--- src/rtl/fft_fixed_pkg.sv ---
// Shared fixed-point definitions for the FFT datapath: default format,
// saturation limits and the divider state encoding.
package fft_fixed_pkg;

    localparam int unsigned N = 16;
    localparam int unsigned Q = 8;

    localparam logic [N-1:0] MAX_POS = {1'b0, {(N-1){1'b1}}};
    localparam logic [N-1:0] MIN_NEG = {1'b1, {(N-1){1'b0}}};

    typedef enum logic [1:0] {
        IDLE = 2'd0,
        CALC = 2'd1,
        FIX  = 2'd2
    } div_state_e;

endpackage

--- src/rtl/fixed_sat.sv ---
// Applies a result sign to an unsigned magnitude and saturates it into an
// N-bit two's complement word.
module fixed_sat #(
    parameter int unsigned N  = 16,
    parameter int unsigned MW = 24
) (
    input  logic [MW-1:0] mag,
    input  logic          neg,
    output logic [N-1:0]  value_c,
    output logic          ovf_c
);

    localparam logic [N-1:0]  MAX_V = {1'b0, {(N-1){1'b1}}};
    localparam logic [N-1:0]  MIN_V = {1'b1, {(N-1){1'b0}}};
    localparam logic [MW-1:0] LIM   = MW'(1) << (N-1);

    // A negative magnitude of exactly 2^(N-1) is representable; positive is not.
    always_comb begin
        value_c = mag[N-1:0];
        ovf_c   = 1'b0;
        if (!neg) begin
            if (mag >= LIM) begin
                value_c = MAX_V;
                ovf_c   = 1'b1;
            end
        end else begin
            if (mag > LIM) begin
                value_c = MIN_V;
                ovf_c   = 1'b1;
            end else begin
                value_c = N'(0) - mag[N-1:0];
            end
        end
    end

endmodule

--- src/rtl/fixed_divider.sv ---
// Signed fixed-point divider: restoring division on magnitudes, one quotient
// bit per clock, followed by sign application and saturation.
module fixed_divider #(
    parameter int unsigned N = fft_fixed_pkg::N,
    parameter int unsigned Q = fft_fixed_pkg::Q
) (
    input  logic         i_clk,
    input  logic         i_rst,
    input  logic         i_start,
    input  logic [N-1:0] i_A,
    input  logic [N-1:0] i_B,
    output logic [N-1:0] o_quot,
    output logic         o_busy,
    output logic         o_done,
    output logic         o_div_zero,
    output logic         o_ovf
);

    import fft_fixed_pkg::*;

    localparam int unsigned DW = N + Q;
    localparam int unsigned RW = N + 1;
    localparam int unsigned CW = $clog2(N + Q + 1);

    localparam logic [N-1:0] MAX_V = {1'b0, {(N-1){1'b1}}};
    localparam logic [N-1:0] MIN_V = {1'b1, {(N-1){1'b0}}};

    // Most negative input maps to 2^(N-1), which still fits N unsigned bits.
    function automatic logic [N-1:0] abs_val(input logic [N-1:0] x);
        return x[N-1] ? N'(~x + N'(1)) : x;
    endfunction

    div_state_e    state_q, state_d;
    logic [CW-1:0] cnt_q, cnt_d;
    logic [RW-1:0] rem_q, rem_d;
    logic [DW-1:0] dvd_q, dvd_d;
    logic [N-1:0]  mag_b_q, mag_b_d;
    logic          neg_q, neg_d;
    logic          a_neg_q, a_neg_d;
    logic          dz_q, dz_d;
    logic [N-1:0]  quot_q, quot_d;
    logic          busy_q, busy_d;
    logic          done_q, done_d;
    logic          div_zero_q, div_zero_d;
    logic          ovf_q, ovf_d;

    logic [RW:0]   rem_sh;
    logic [RW-1:0] diff;
    logic          ge;
    logic [N-1:0]  sat_val;
    logic          sat_ovf;

    // Restoring step: the dividend register shifts out its MSB and takes the quotient bit in.
    assign rem_sh = {rem_q, dvd_q[DW-1]};
    assign ge     = rem_sh >= {2'b00, mag_b_q};
    assign diff   = rem_sh[RW-1:0] - {1'b0, mag_b_q};

    fixed_sat #(
        .N  (N),
        .MW (DW)
    ) u_sat (
        .mag     (dvd_q),
        .neg     (neg_q),
        .value_c (sat_val),
        .ovf_c   (sat_ovf)
    );

    always_comb begin
        state_d    = state_q;
        cnt_d      = cnt_q;
        rem_d      = rem_q;
        dvd_d      = dvd_q;
        mag_b_d    = mag_b_q;
        neg_d      = neg_q;
        a_neg_d    = a_neg_q;
        dz_d       = dz_q;
        quot_d     = quot_q;
        busy_d     = busy_q;
        done_d     = 1'b0;
        div_zero_d = div_zero_q;
        ovf_d      = ovf_q;

        case (state_q)
            IDLE: begin
                if (i_start) begin
                    mag_b_d = abs_val(i_B);
                    dvd_d   = {abs_val(i_A), {Q{1'b0}}};
                    rem_d   = '0;
                    neg_d   = i_A[N-1] ^ i_B[N-1];
                    a_neg_d = i_A[N-1];
                    dz_d    = (i_B == '0);
                    cnt_d   = CW'(DW - 1);
                    busy_d  = 1'b1;
                    state_d = (i_B == '0) ? FIX : CALC;
                end
            end
            CALC: begin
                rem_d = ge ? diff : rem_sh[RW-1:0];
                dvd_d = {dvd_q[DW-2:0], ge};
                if (cnt_q == '0) begin
                    state_d = FIX;
                end else begin
                    cnt_d = cnt_q - CW'(1);
                end
            end
            FIX: begin
                done_d  = 1'b1;
                busy_d  = 1'b0;
                state_d = IDLE;
                if (dz_q) begin
                    quot_d     = a_neg_q ? MIN_V : MAX_V;
                    div_zero_d = 1'b1;
                    ovf_d      = 1'b0;
                end else begin
                    quot_d     = sat_val;
                    div_zero_d = 1'b0;
                    ovf_d      = sat_ovf;
                end
            end
            default: state_d = IDLE;
        endcase
    end

    always_ff @(posedge i_clk or posedge i_rst) begin
        if (i_rst) begin
            state_q    <= IDLE;
            cnt_q      <= '0;
            rem_q      <= '0;
            dvd_q      <= '0;
            mag_b_q    <= '0;
            neg_q      <= 1'b0;
            a_neg_q    <= 1'b0;
            dz_q       <= 1'b0;
            quot_q     <= '0;
            busy_q     <= 1'b0;
            done_q     <= 1'b0;
            div_zero_q <= 1'b0;
            ovf_q      <= 1'b0;
        end else begin
            state_q    <= state_d;
            cnt_q      <= cnt_d;
            rem_q      <= rem_d;
            dvd_q      <= dvd_d;
            mag_b_q    <= mag_b_d;
            neg_q      <= neg_d;
            a_neg_q    <= a_neg_d;
            dz_q       <= dz_d;
            quot_q     <= quot_d;
            busy_q     <= busy_d;
            done_q     <= done_d;
            div_zero_q <= div_zero_d;
            ovf_q      <= ovf_d;
        end
    end

    assign o_quot     = quot_q;
    assign o_busy     = busy_q;
    assign o_done     = done_q;
    assign o_div_zero = div_zero_q;
    assign o_ovf      = ovf_q;

endmodule

--- config.mk ---
export PLATFORM = asap7
export DESIGN_NAME = fixed_divider
export DESIGN_NICKNAME = d
export VERILOG_FILES = /design/src/rtl/fft_fixed_pkg.sv /design/src/rtl/fixed_sat.sv /design/src/rtl/fixed_divider.sv
export SDC_FILE = /design/constraint.sdc
export NUM_CORES = 1
export LEC_CHECK = 0
export ABC_AREA = 1
export BUFFER_PORTS_ARGS = -buffer_cell BUFx2_ASAP7_75t_R
export CORE_ASPECT_RATIO = 0.9
export CORE_MARGIN = 2
export CORE_UTILIZATION = 35
export CORNER = TC
export CTS_CLUSTER_SIZE = 28
export DETAILED_ROUTE_END_ITERATION = 6
export GPL_TIMING_DRIVEN = 0
export HOLD_SLACK_MARGIN = 15.0
export MAX_ROUTING_LAYER = M5
export PLACE_DENSITY = 0.56
export SETUP_SLACK_MARGIN = 15.0
export SLEW_MARGIN = 25
export SYNTH_ARGS = -nofsm -noshare
export SYNTH_HDL_FRONTEND = slang
export SYNTH_SLANG_ARGS = --single-unit
export TNS_END_PERCENT = 30
--- constraint.sdc ---
# times in ps, capacitances in fF
create_clock -name i_clk -period 994 [get_ports i_clk]
set_clock_uncertainty 20 [all_clocks]
set_input_delay 0 -clock i_clk [delete_from_list [all_inputs] [get_ports i_clk]]
set_output_delay 0 -clock i_clk [all_outputs]
set_load 10 [all_outputs]
==> results.md, run 1 <==
- The internal portion of the total power is around 0.00052 W.
- The number of antenna diodes in the final layout is 0.
- After the flow finishes, the layout carries non-filler instances totaling about 1.2k.
- The total I/O pin count is 55.
- Compared with the post-synthesis result, the final layout area differs by 26.9%.
- The global-route wire length before repair is between 3000 and 4000 µm.
- The run finished with clean final reports.
- The placeable core region is 277 µm².
- The class of the tightest hold or removal check is in2reg.
- The residual antenna-violating net count after detailed routing is 0.
- The cell count after synthesis came out at between 700 and 800.
- Setup repair after global routing left no endpoint under its margin.
- For the worst setup path, the data arrival time is around 440 ps.
- The kind of launch point of the worst setup path is a flop.
- The switching fraction of total power is 0.490.
- TritonCTS built the clock tree.
- The type of the setup path with the least slack is reg2reg.
- In this run the horizontal extent of the chip is ~22 µm.
- The final setup TNS is 0 ps.
- Dividing the final minimum period by the clock period gives 0.413.
- The part of the Yosys area used for sequential elements is 0.333.
- The highest clock rate is 2.43 GHz.
- The final global-route overflow total is 0.
- The maximum clock insertion buffer count is 2.
- Of the total power, combinational logic draws 0.717.
- The largest single stage delay on the critical path is ~89 ps.
- TritonCTS created 9 clock buffers.
- The relative slew slack is 0.669.
- The clock latency on the worst-skew pair is 68 ps.
- The worst-path maximum fanout is 10.
- The worst path in the final design needs a cycle of about 410 ps, including I/O delays and setup.
- The clock share of power is 0.068.
- The number of placed instances with taps included is 1020.
- The first detailed-routing pass took 4 iterations.
- Among the stages of the critical path, the cell type that occurs most often is OAI21x1_ASAP7_75t_R.
- The clock tree root buffer cell is BUFx4_ASAP7_75t_R.
- The number of clock sinks is 87.
- The HPWL after detailed placement is 1630 µm.
- The number of buffers inserted by post-CTS setup repair is 0.
- The worst hold slack is roughly 18 ps.
- The floorplan step defined a die boundary enclosing 434 µm².
- The share of total power dissipated in sequential elements is 0.216.
- For this run, the total global-route usage over all layers was measured as 0.0798.
- The number of max-slew violations in the final report was 0.
- The last weighted congestion value of the routability-driven placer is approximately 0.6.
- In the routed design, unresolved DRC markers number 0.
- The maximum level of the CTS H-tree is 3.
- The count of port buffers added during placement is 53.
- The initial utilization of the core area, before any placement, comes to 0.359.
- The mapped netlist covers 99.1 µm².
- Entering global routing, the biggest net connects between 40 and 50 pins.
- The violation count after the first detailed-route iteration is about 120.
- Measured along the y axis, the die boundary spans roughly 20 µm.
- The analysis attributes to net switching a power of around 0.00050 W.
- The count of synthesis-stage warnings from yosys is 1.
- The unique cell type count in the Yosys netlist is 36.
- The share of cells above drive strength 1 is 0.389.
- The total of flip-flops plus latches after synthesis is between 80 and 90.
- At the pin with the least slew margin, the transition time is around 110 ps.
- The floorplan has 58 rows.
- The kind of capture point of the worst setup path is a flop.
- The detailed-route vias per instance is around 6.2.
- Across the VDD grid, the largest voltage drop is 1930 µV.
- For this design, the slowest cell found on the critical path is DFFASRHQNx1_ASAP7_75t_R.
- The total of max-cap violations is 0.
- Across all layers, the routed design uses around 7.5k vias.
- Wires add up to about 2200 µm.
- The post-synthesis area per instance is approximately 0.13 µm².
- The power per cell area is 8130 mW/mm².
- For this design the static power due to leakage is between 80 and 90 nW.
- The number of failing hold endpoints at the final stage is 0.
- Setup violations remaining at the end of the flow were counted as 0.
- The total of cells resized after clock tree synthesis is 0.
- The via count of the first global-routing pass is 6942.
- The clock-pin slew on the worst setup and hold paths is roughly 30 ps.
- The critical path goes through NAND2x1 -> INVx1 -> FAx1 -> NAND3x2 -> AOI21x1 -> NOR2x2 -> OAI21x1 -> BUFx6f -> OAI21x1 -> OAI21x1.
- The mean routed wirelength per cell is approximately 1.8 µm.
- STA puts the critical path data required time at approximately 1000 ps.
- The post-layout net count is about 1.1k.
- The count of hold-fix buffers inserted at cts is between 150 and 200.
worst max-delay path, delay by kind of cell (launching register included):
family                     cells  cell delay, ps
and+or+nand+nor                3              72
adders and majority gates      1              55
AOI/OAI and AO/OA              4              97
DFF                            1              89
buffers and inverters          2              54
layer usage:
layer / wire length (µm) / vias to the layer above / GRT usage / share of wire
M7: 0 / - / - / 0
M6: 0 / 0 / - / 0
M5: 41 / 0 / 0.0121 / 0.019
M4: 104 / 42 / 0.0125 / 0.048
M3: 1020 / 232 / 0.118 / 0.47
M2: 1000 / 4168 / 0.155 / 0.46
M1: - / 3025 / - / -
final cells by class:
cell class              count  area [µm²]
well taps                 116        3.38
clock inverters             5       0.758
multi-input cells         528        58.5
inverters                 119        5.28
fillers                  1502         151
clock buffers              11        1.33
plain buffers              28        2.39
tie cells                  87        3.81
repair buffers            228        17.4
flip-flops and latches     87        33.0
path summary, 6_finish.rpt:
check,startpoint,to,slack (ps),cells after the start
min in group asynchronous,i_rst,o_div_zero,29,9
hold / removal,i_start,o_busy,18,7
hold reg to reg,cnt_q[3],cnt_q[3],37,1
max in group asynchronous,i_rst,mag_b_q[6],800,11
setup / recovery,dvd_q[23],rem_q[6],583,10
setup reg to reg,dvd_q[23],rem_q[6],583,10
cell families (layout without fill, tap and decap cells):
group                    Yosys count  after routing  share of synthesized area
other                              1             87                   0.000441
AO/OA/AOI/OAI                    252            252                      0.281
AND/OR/NAND/NOR                  215            215                      0.210
adder cells (fa/ha/maj)            2              2                    0.00338
buffers and inverters            147            391                     0.0769
XOR/XNOR                          59             59                     0.0956
flip-flops                        87             87                      0.333
power by group through the flow:
| stage | combinational [W] | clock (W) | sequential, W |
|---|---|---|---|
| 2_1_floorplan | 0.000621 | 0 | 0.000215 |
| 3_3_place_gp | 0.000691 | 0 | 0.000224 |
| 3_5_place_dp | 0.000694 | 0 | 0.000224 |
| 4_1_cts | 0.000736 | 0.0000708 | 0.000221 |
| 5_1_grt | 0.000770 | 0.0000737 | 0.000225 |
| 6_report | 0.000733 | 0.0000691 | 0.000221 |
stage by stage:
stage | total power [W] | area [µm²] | util | setup slack, ps
after floorplan | 0.000836 | 103 | - | 627
after global placement | 0.000915 | 110 | 0.398 | 575
after detailed placement | 0.000918 | 111 | 0.402 | 576
after CTS | 0.00103 | 126 | 0.455 | 577
after global routing | 0.00107 | 126 | 0.455 | 561
final | 0.00102 | 126 | 0.455 | 583
layout by cell type (no fill, tap or decap), drive strengths merged:
cell type  count
BUF          267
INV          123
DFFASRHQN     87
TIEHI         87
OAI21         85
NOR2          80
NAND2         72
AO21          51
XOR2          48
AOI21         48
OA21          42
AND2          22
AND3          14
OAI22         12
XNOR2         11
OR2            9
AO32           7
NAND3          6
NOR3           5
AND4           4
AOI22          4
AO22           2
OR3            2
OR4            1
MAJ            1
OA22           1
FA             1
CKINVDC        1
cells in the mapped netlist (all sizes together):
library cell  count  share of area
OAI21            85           0.10
NOR3              5         0.0081
AND2             22          0.021
NAND2            72          0.065
OR3               2         0.0018
MAJ               1         0.0013
AO22              2         0.0026
XOR2             48          0.078
AO32              7         0.0082
OA21             42          0.043
AND3             14          0.012
TIEHI             1        0.00044
AND4              4         0.0041
OAI22            12          0.018
OR4               1         0.0010
AOI22             4         0.0059
NOR2             80          0.078
BUF              28          0.024
NAND3             6          0.011
XNOR2            11          0.018
INV             119          0.053
FA                1         0.0021
AO21             51          0.045
DFFASRHQN        87           0.33
AOI21            48          0.056
OA22              1         0.0015
OR2               9         0.0079
registers in the layout (all words and copies together) (netlist names), 2 cells and up:
| signal | count |
|---|---|
| cnt_q | 5 |
| dvd_q | 24 |
| mag_b_q | 16 |
| o_quot | 16 |
| rem_q | 17 |
| state_q | 2 |
(Power assumes the default switching activity.)
==> inputs of run 2 (changes only) <==
Settings changed: PLACE_DENSITY 0.56 to 0.58.
Clock period 994 ps to 368 ps, I/O delays scaled along.
==> results.md, run 2 (synthesis gave the netlist of run 1 again) <==
- The number of clock sinks is 87 (unchanged).
- The post-layout net count is 1141 (+1.5%).
- The total I/O pin count is 55 (unchanged).
- The flip-flop count of the largest register after layout is 24 (unchanged).
- The share of cells above drive strength 1 is 0.400 (+0.0112).
- The origin of the worst min-delay path is i_A[1].
- The global-route wire length before repair is 3520 µm (-0.20%).
- The final cell count without fillers was 1226 (+1.4%).
- The routed via count is 7647 (+2.4%).
- The remaining design rule violation count was 0 (unchanged).
- The total cell area at the placement stage is 111 µm² (-0.10%).
- The data required time at the worst endpoint is 396 ps (-626 ps).
- In the final layout, the registers with the most flip-flops are dvd_q (24), rem_q (17).
- The detailed-route vias per instance was 6.24 (+0.99%).
- Ranked by flip-flop count, first place goes to dvd_q.
- Setup repair after global routing could not meet its margin everywhere.
- The maximum clock insertion buffer count is 2 (unchanged).
- The number of placed instances with taps included was 1020 (unchanged).
- The data arrival time of the critical path is 382 ps (-58 ps).
- The most critical setup path has its startpoint at mag_b_q[0].
- The number of failing hold endpoints at the final stage was 0 (unchanged).
- The slew at the pin closest to its max-slew limit was 96.1 ps (-9.94 ps).
- The final global-route overflow total is 0 (unchanged).
- The number of cell rows was 58 (unchanged).
- The total of max-cap violations is 0 (unchanged).
- The violation count after the first detailed-route iteration was 117 (+1.7%).
- The number of cell instances on the worst register-to-register path is 12 (+2).
- The origin of the critical flop-to-flop path is mag_b_q[0].
- The cell leakage power came to 87.8 nW (+2.8%).
- The critical path is of the reg2reg type.
- The endpoint of the worst hold-timing path is dvd_q[11].
- The count of port buffers added during placement is 53 (unchanged).
- The instance count along the most critical hold path was 8 (+1).
- The total setup violations reported at the end of the flow is 0 (unchanged).
- The worst-path maximum fanout is 8 (-2).
- The HPWL after detailed placement is 1620 µm (-1.0%).
- The final cell area excluding filler cells was 128 µm² (+1.4%).
- The power per cell area came to 21900 mW/mm² (+170%).
- The mean routed wirelength per cell is 1.77 µm (-0.98%).
- The length of routed M3 wiring was 1000 µm (-1.2%).
- The clock-pin slew on the worst setup and hold paths came to 30 ps (about the same).
- Leaving out fill and tap cells, the most frequent cells in the layout are BUFx2_ASAP7_75t_R, INVx1_ASAP7_75t_R, DFFASRHQNx1_ASAP7_75t_R, TIEHIx1_ASAP7_75t_R, OAI21x1_ASAP7_75t_R.
- The number of detailed-route iterations in the first pass came to 3 (-1).
- The relative slew slack was 0.700 (+0.0311).
- The full die area was 434 µm² (unchanged).
- The last weighted congestion value of the routability-driven placer is 0.603 (+0.95%).
- The class of the tightest hold or removal check is in2reg.
- The clock tree root buffer cell is BUFx4_ASAP7_75t_R.
- The total routing usage reported by global routing is 0.0798 (about the same).
- The M4 wire length was 125 µm (+20%).
- The residual antenna-violating net count after detailed routing is 0 (unchanged).
- The flow ran to the end, and the final reports show no timing, DRC or antenna violations.
- The worst ir drop on vdd is 5630 µV (+190%).
- The highest clock rate is 2.83 GHz (+16%).
- The number of max-slew violations in the final report is 0 (unchanged).
- The time the final worst path needs with I/O delays and setup is 353 ps (-57.5 ps).
- The placeable core region is 277 µm² (unchanged).
- The die outline width is 21.7 µm (unchanged).
- The worst setup path is captured at a flop.
- The vertical die dimension came to 20.0 µm (unchanged).
- The antenna cell count is 0 (unchanged).
- The worst reg2reg path endpoint is rem_q[11].
- The area growth from synthesis to layout is 28.7%.
- The starting density of the core is 0.359 (unchanged).
- The via count of the first global-routing pass is 7028 (+1.2%).
- The wire length reported by the detailed router is 2170 µm (+0.42%).
- The utilization after layout is 0.461 (+0.00659).
- The number of buffers inserted during clock tree synthesis was 9 (unchanged).
- The clock latency on the worst-skew pair was 68 ps (about the same).
- The maximum level of the CTS H-tree is 3 (unchanged).
- The ratio of final minimum period to clock period is 0.960 (+0.547).
- The library cell used most frequently in the layout, excluding fill and tap cells, is BUFx2_ASAP7_75t_R.
- The worst hold slack is 17.4 ps (-0.453 ps).
- The kind of launch point of the worst setup path is a flop.
- The M2 wire length came to 990 µm (-1.3%).
- The pin count of the biggest net entering global routing is 41 (-11%).
- TritonCTS built the clock tree.
- The final setup TNS came to 0 ps (unchanged).
- The setup slack of the worst register-to-register path is 15 ps (-569 ps).
run 2: critical path: stages, from the launching register on:
cell	delay, ps
DFFASRHQNx1_ASAP7_75t_R	71
INVx1_ASAP7_75t_R	15
NAND2x1_ASAP7_75t_R	15
INVx1_ASAP7_75t_R	15
FAx1_ASAP7_75t_R	44
NAND3x2_ASAP7_75t_R	19
AOI21x1_ASAP7_75t_R	22
NOR2x2_ASAP7_75t_R	20
NOR2x2_ASAP7_75t_R	15
NOR2x2_ASAP7_75t_R	16
BUFx6f_ASAP7_75t_R	25
AND2x4_ASAP7_75t_R	22
OAI21x1_ASAP7_75t_R	12
run 2: how the worst max path moves through the flow:
stage | endpoint | slack [ps] | cells after the start
after global routing | rem_q[11] | 4 | 11
after global placement | rem_q[9] | -50 | 10
final | rem_q[11] | 15 | 12
after CTS | rem_q[11] | 10 | 12
after floorplan | rem_q[1] | 0.7 | 12
after detailed placement | rem_q[6] | -47 | 10
run 2: final cells by class:
| class | instances | area, µm² |
|---|---|---|
| fill | 1488 | 149 |
| multi-input combinational | 528 | 58.7 |
| sequential | 87 | 33.0 |
| timing repair buffer | 245 | 18.9 |
| inverter | 119 | 5.29 |
| tie | 87 | 3.81 |
| tap | 116 | 3.38 |
| buffer | 28 | 2.39 |
| clock buffer | 10 | 1.12 |
| clock inverter | 6 | 0.977 |
run 2: power by group:
| group | total (W) | switching (W) | internal [W] |
|---|---|---|---|
| registers | 0.000589 | 0.000128 | 0.000461 |
| clock network | 0.000178 | 0.000112 | 0.0000655 |
| logic | 0.00203 | 0.00113 | 0.000904 |
| total | 0.00280 | 0.00137 | 0.00143 |
run 2: stage by stage:
| step | power, W | setup slack (ps) |
|---|---|---|
| final | 0.00280 | 14.5 |
| after global routing | 0.00292 | 4.16 |
| after CTS | 0.00276 | 9.73 |
| after detailed placement | 0.00247 | -47.5 |
| after global placement | 0.00247 | -49.9 |
| after floorplan | 0.00226 | 0.724 |
run 2: layer usage:
layer	global-route usage	up-vias	share of wire
M1	-	3058	-
M2	0.157	4292	0.46
M3	0.116	253	0.46
M4	0.0115	44	0.058
M5	0.0140	0	0.024
M6	-	0	0
M7	-	-	0
run 2: timing repair:
item	in CTS	in global routing
hold endpoints to repair	142	0
pin swaps	7	7
hold buffers	169	0
resized for setup	0	4
setup buffers	9	12
endpoints found under the setup margin	28	42
==> inputs of run 3 (changes only) <==
==> constraint.sdc (replaced) <==
# times in ps, capacitances in fF
create_clock -name i_clk -period 368 [get_ports i_clk]
set_clock_uncertainty 20 [all_clocks]
set_input_delay 73.6 -clock i_clk [delete_from_list [all_inputs] [get_ports i_clk]]
set_output_delay 73.6 -clock i_clk [all_outputs]
set_load 10 [all_outputs]
==> results.md, run 3 (synthesis gave the netlist of run 1 again) <==
- The HPWL after detailed placement is 1620 µm (unchanged).
- The clock-pin slew on the worst setup and hold paths was 30 ps (about the same).
- The die outline width is 21.7 µm (unchanged).
- The kind of launch point of the worst setup path is a flop.
- The number of cell instances on the worst register-to-register path is 12 (unchanged).
- The total I/O pin count came to 55 (unchanged).
- The clock latency on the worst-skew pair is 68 ps (about the same).
- The pin count of the biggest net entering global routing is 41 (unchanged).
- The relative slew slack is 0.699 (-0.000991).
- The M3 capacity usage during global routing is 0.102 (-0.0133).
- The most used routing layer is M2.
- The slowest stage of the critical path is the DFFASRHQNx1_ASAP7_75t_R cell.
- The origin of the worst min-delay path is i_A[3].
- The maximum clock insertion buffer count was 2 (unchanged).
- The cell leakage power was 76.1 nW (-13%).
- The flip-flop count of the largest register after layout is 24 (unchanged).
- The time the final worst path needs with I/O delays and setup is 353 ps (-0.508 ps).
- The instance count along the most critical hold path is 4 (-4).
- The most frequent cell on the critical path is NOR2x2_ASAP7_75t_R.
- The worst-path maximum fanout came to 8 (unchanged).
- The total routing usage reported by global routing is 0.0749 (-0.00494).
- The critical path is of the reg2reg type.
- The global-route wire length before repair is 3260 µm (-7.3%).
- The highest clock rate is 2.83 GHz (+0.14%).
- The total of max-cap violations is 0 (unchanged).
- The ratio of final minimum period to clock period is 0.959 (-0.00138).
- The endpoint of the worst hold-timing path is dvd_q[11].
- The worst slack at placement is -47.5 ps (unchanged).
- The number of max-slew violations in the final report is 0 (unchanged).
- The via count of the first global-routing pass came to 6240 (-11%).
- The worst reg2reg path endpoint is rem_q[11].
- The slack of the critical path was 15.0 ps (+0.508 ps).
- The critical path goes through INVx1 -> NAND2x1 -> INVx1 -> FAx1 -> NAND3x2 -> AOI21x1 -> NOR2x2 -> NOR2x2 -> NOR2x2 -> BUFx6f -> AND2x4 -> OAI21x1.
- The most critical setup path has its startpoint at mag_b_q[0].
- Leaving out fill and tap cells, the most frequent cells in the layout are INVx1_ASAP7_75t_R, DFFASRHQNx1_ASAP7_75t_R, TIEHIx1_ASAP7_75t_R, BUFx2_ASAP7_75t_R, OAI21x1_ASAP7_75t_R.
- The fraction of M4 tracks used by global routing is 0.0129 (+0.00141).
- Setup repair after global routing could not meet its margin everywhere.
- The total setup violations reported at the end of the flow is 0 (unchanged).
- In this run the clock root is driven by a BUFx4_ASAP7_75t_R.
- The power per cell area is 23400 mW/mm² (+6.7%).
- The final global-route overflow total came to 0 (unchanged).
- The antenna cell count came to 0 (unchanged).
- The slew at the pin closest to its max-slew limit is 96.4 ps (+0.317 ps).
- The number of clock sinks was 87 (unchanged).
- The wire length reported by the detailed router came to 2050 µm (-5.7%).
- The share of cells above drive strength 1 came to 0.299 (-0.101).
- TritonCTS built the clock tree.
- The power consumption is 0.00271 W (-3.0%).
- The count of port buffers added during placement is 53 (unchanged).
- The starting density of the core is 0.359 (unchanged).
- The last weighted congestion value of the routability-driven placer came to 0.603 (unchanged).
- The path class of the tightest hold or removal check is in2reg.
- The worst ir drop on vdd is 5560 µV (-1.3%).
- The library cell used most frequently in the layout, excluding fill and tap cells, is INVx1_ASAP7_75t_R.
- The residual antenna-violating net count after detailed routing is 0 (unchanged).
- The placeable core region was 277 µm² (unchanged).
- Ranked by flip-flop count, first place goes to dvd_q.
- The largest registers in the layout are dvd_q (24), rem_q (17).
- The origin of the critical flop-to-flop path is mag_b_q[0].
- The footprint of the flip-flops and latches is 33.0 µm² (unchanged).
- The M2 capacity usage during global routing is 0.153 (-0.00486).
- The number of cell rows was 58 (unchanged).
- The data required time at the worst endpoint is 397 ps (about the same).
- The final cell count without fillers is 1066 (-13%).
- The remaining design rule violation count is 0 (unchanged).
- The area growth from synthesis to layout is 16.9%.
- The violation count after the first detailed-route iteration is 136 (+16%).
- The setup slack of the worst register-to-register path was 15 ps (about the same).
- The number of placed instances with taps included was 1020 (unchanged).
- The detailed-route vias per instance is 6.56 (+5.2%).
- The maximum level of the CTS H-tree is 3 (unchanged).
- The number of inserted filler cells in the final layout is 1473 (-1.0%).
- The number of buffers inserted during clock tree synthesis is 9 (unchanged).
- The mean routed wirelength per cell is 1.92 µm (+8.5%).
- The area occupied by multi-input gates was 58.7 µm² (unchanged).
- The flow ran to the end, and the final reports show no timing, DRC or antenna violations.
- The full die area is 434 µm² (unchanged).
- The post-layout net count was 981 (-14%).
- The biggest cell delay along the critical path was 71 ps (about the same).
- The vertical die dimension is 20.0 µm (unchanged).
- The number of failing hold endpoints at the final stage is 0 (unchanged).
- The data arrival time of the critical path came to 382 ps (about the same).
- The routed via count is 6992 (-8.6%).
- The worst setup path is captured at a flop.
- The number of detailed-route iterations in the first pass is 4 (+1).
run 3: cell types whose count changed in the layout (fill, tap and decap cells not counted), sizes merged:
cell  change
BUF     -160
run 3: layer usage:
metal / share of wire / wire (µm)
M2: 0.47 / 965
M3: 0.44 / 906
M4: 0.061 / 126
M5: 0.025 / 52
M6: 0 / 0
M7: 0 / 0
run 3: final cells by class:
| cell class | count | share of cell area |
|---|---|---|
| repair buffers | 85 | 0.0624 |
| clock buffers | 10 | 0.00968 |
| flip-flops and latches | 87 | 0.284 |
| well taps | 116 | 0.0292 |
| plain buffers | 28 | 0.0206 |
| clock inverters | 6 | 0.00843 |
| inverters | 119 | 0.0457 |
| tie cells | 87 | 0.0328 |
| multi-input cells | 528 | 0.507 |
run 3: worst max path at each step:
stage                     cells after the start  slack, ps         end
after floorplan                              12        0.7    rem_q[1]
after global placement                        2        -55  mag_b_q[1]
after detailed placement                     10        -47    rem_q[6]
after CTS                                    12         10   rem_q[11]
after global routing                         11          4   rem_q[11]
final                                        12         15   rem_q[11]
run 3: critical path, delay by kind of cell, from the launching register on:
kind            cells  cell delay [ps]
compound gates      2               34
fa+ha+maj           1               44
buf+inv             3               54
flops               1               71
simple gates        6              107
run 3: through the flow:
step                      setup TNS (ps)  instance area (µm²)  hold WS (ps)  utilization
final                                  0                  116          17.7        0.419
after global routing                   0                  116          15.0        0.419
after CTS                              0                  114          15.1        0.414
after detailed placement            -638                  111          39.2        0.401
after global placement             -4728                  110          38.2        0.398
after floorplan                        0                  103          36.3            -
run 3: power by group:
| group | internal [W] | switching [W] | leakage, nW |
|---|---|---|---|
| Combinational | 0.000841 | 0.00111 | 59.2 |
| Clock | 0.0000655 | 0.000112 | 2.12 |
| Sequential | 0.000461 | 0.000128 | 14.7 |
| Total | 0.00137 | 0.00135 | 76.1 |
run 3: timing repair:
item | in CTS | in global routing
hold buffers | 7 | 2
endpoints found under the hold margin | 20 | 2
pin swaps | 7 | 7
resized for setup | 0 | 4
setup buffers | 9 | 12
setup endpoints to repair | 28 | 33
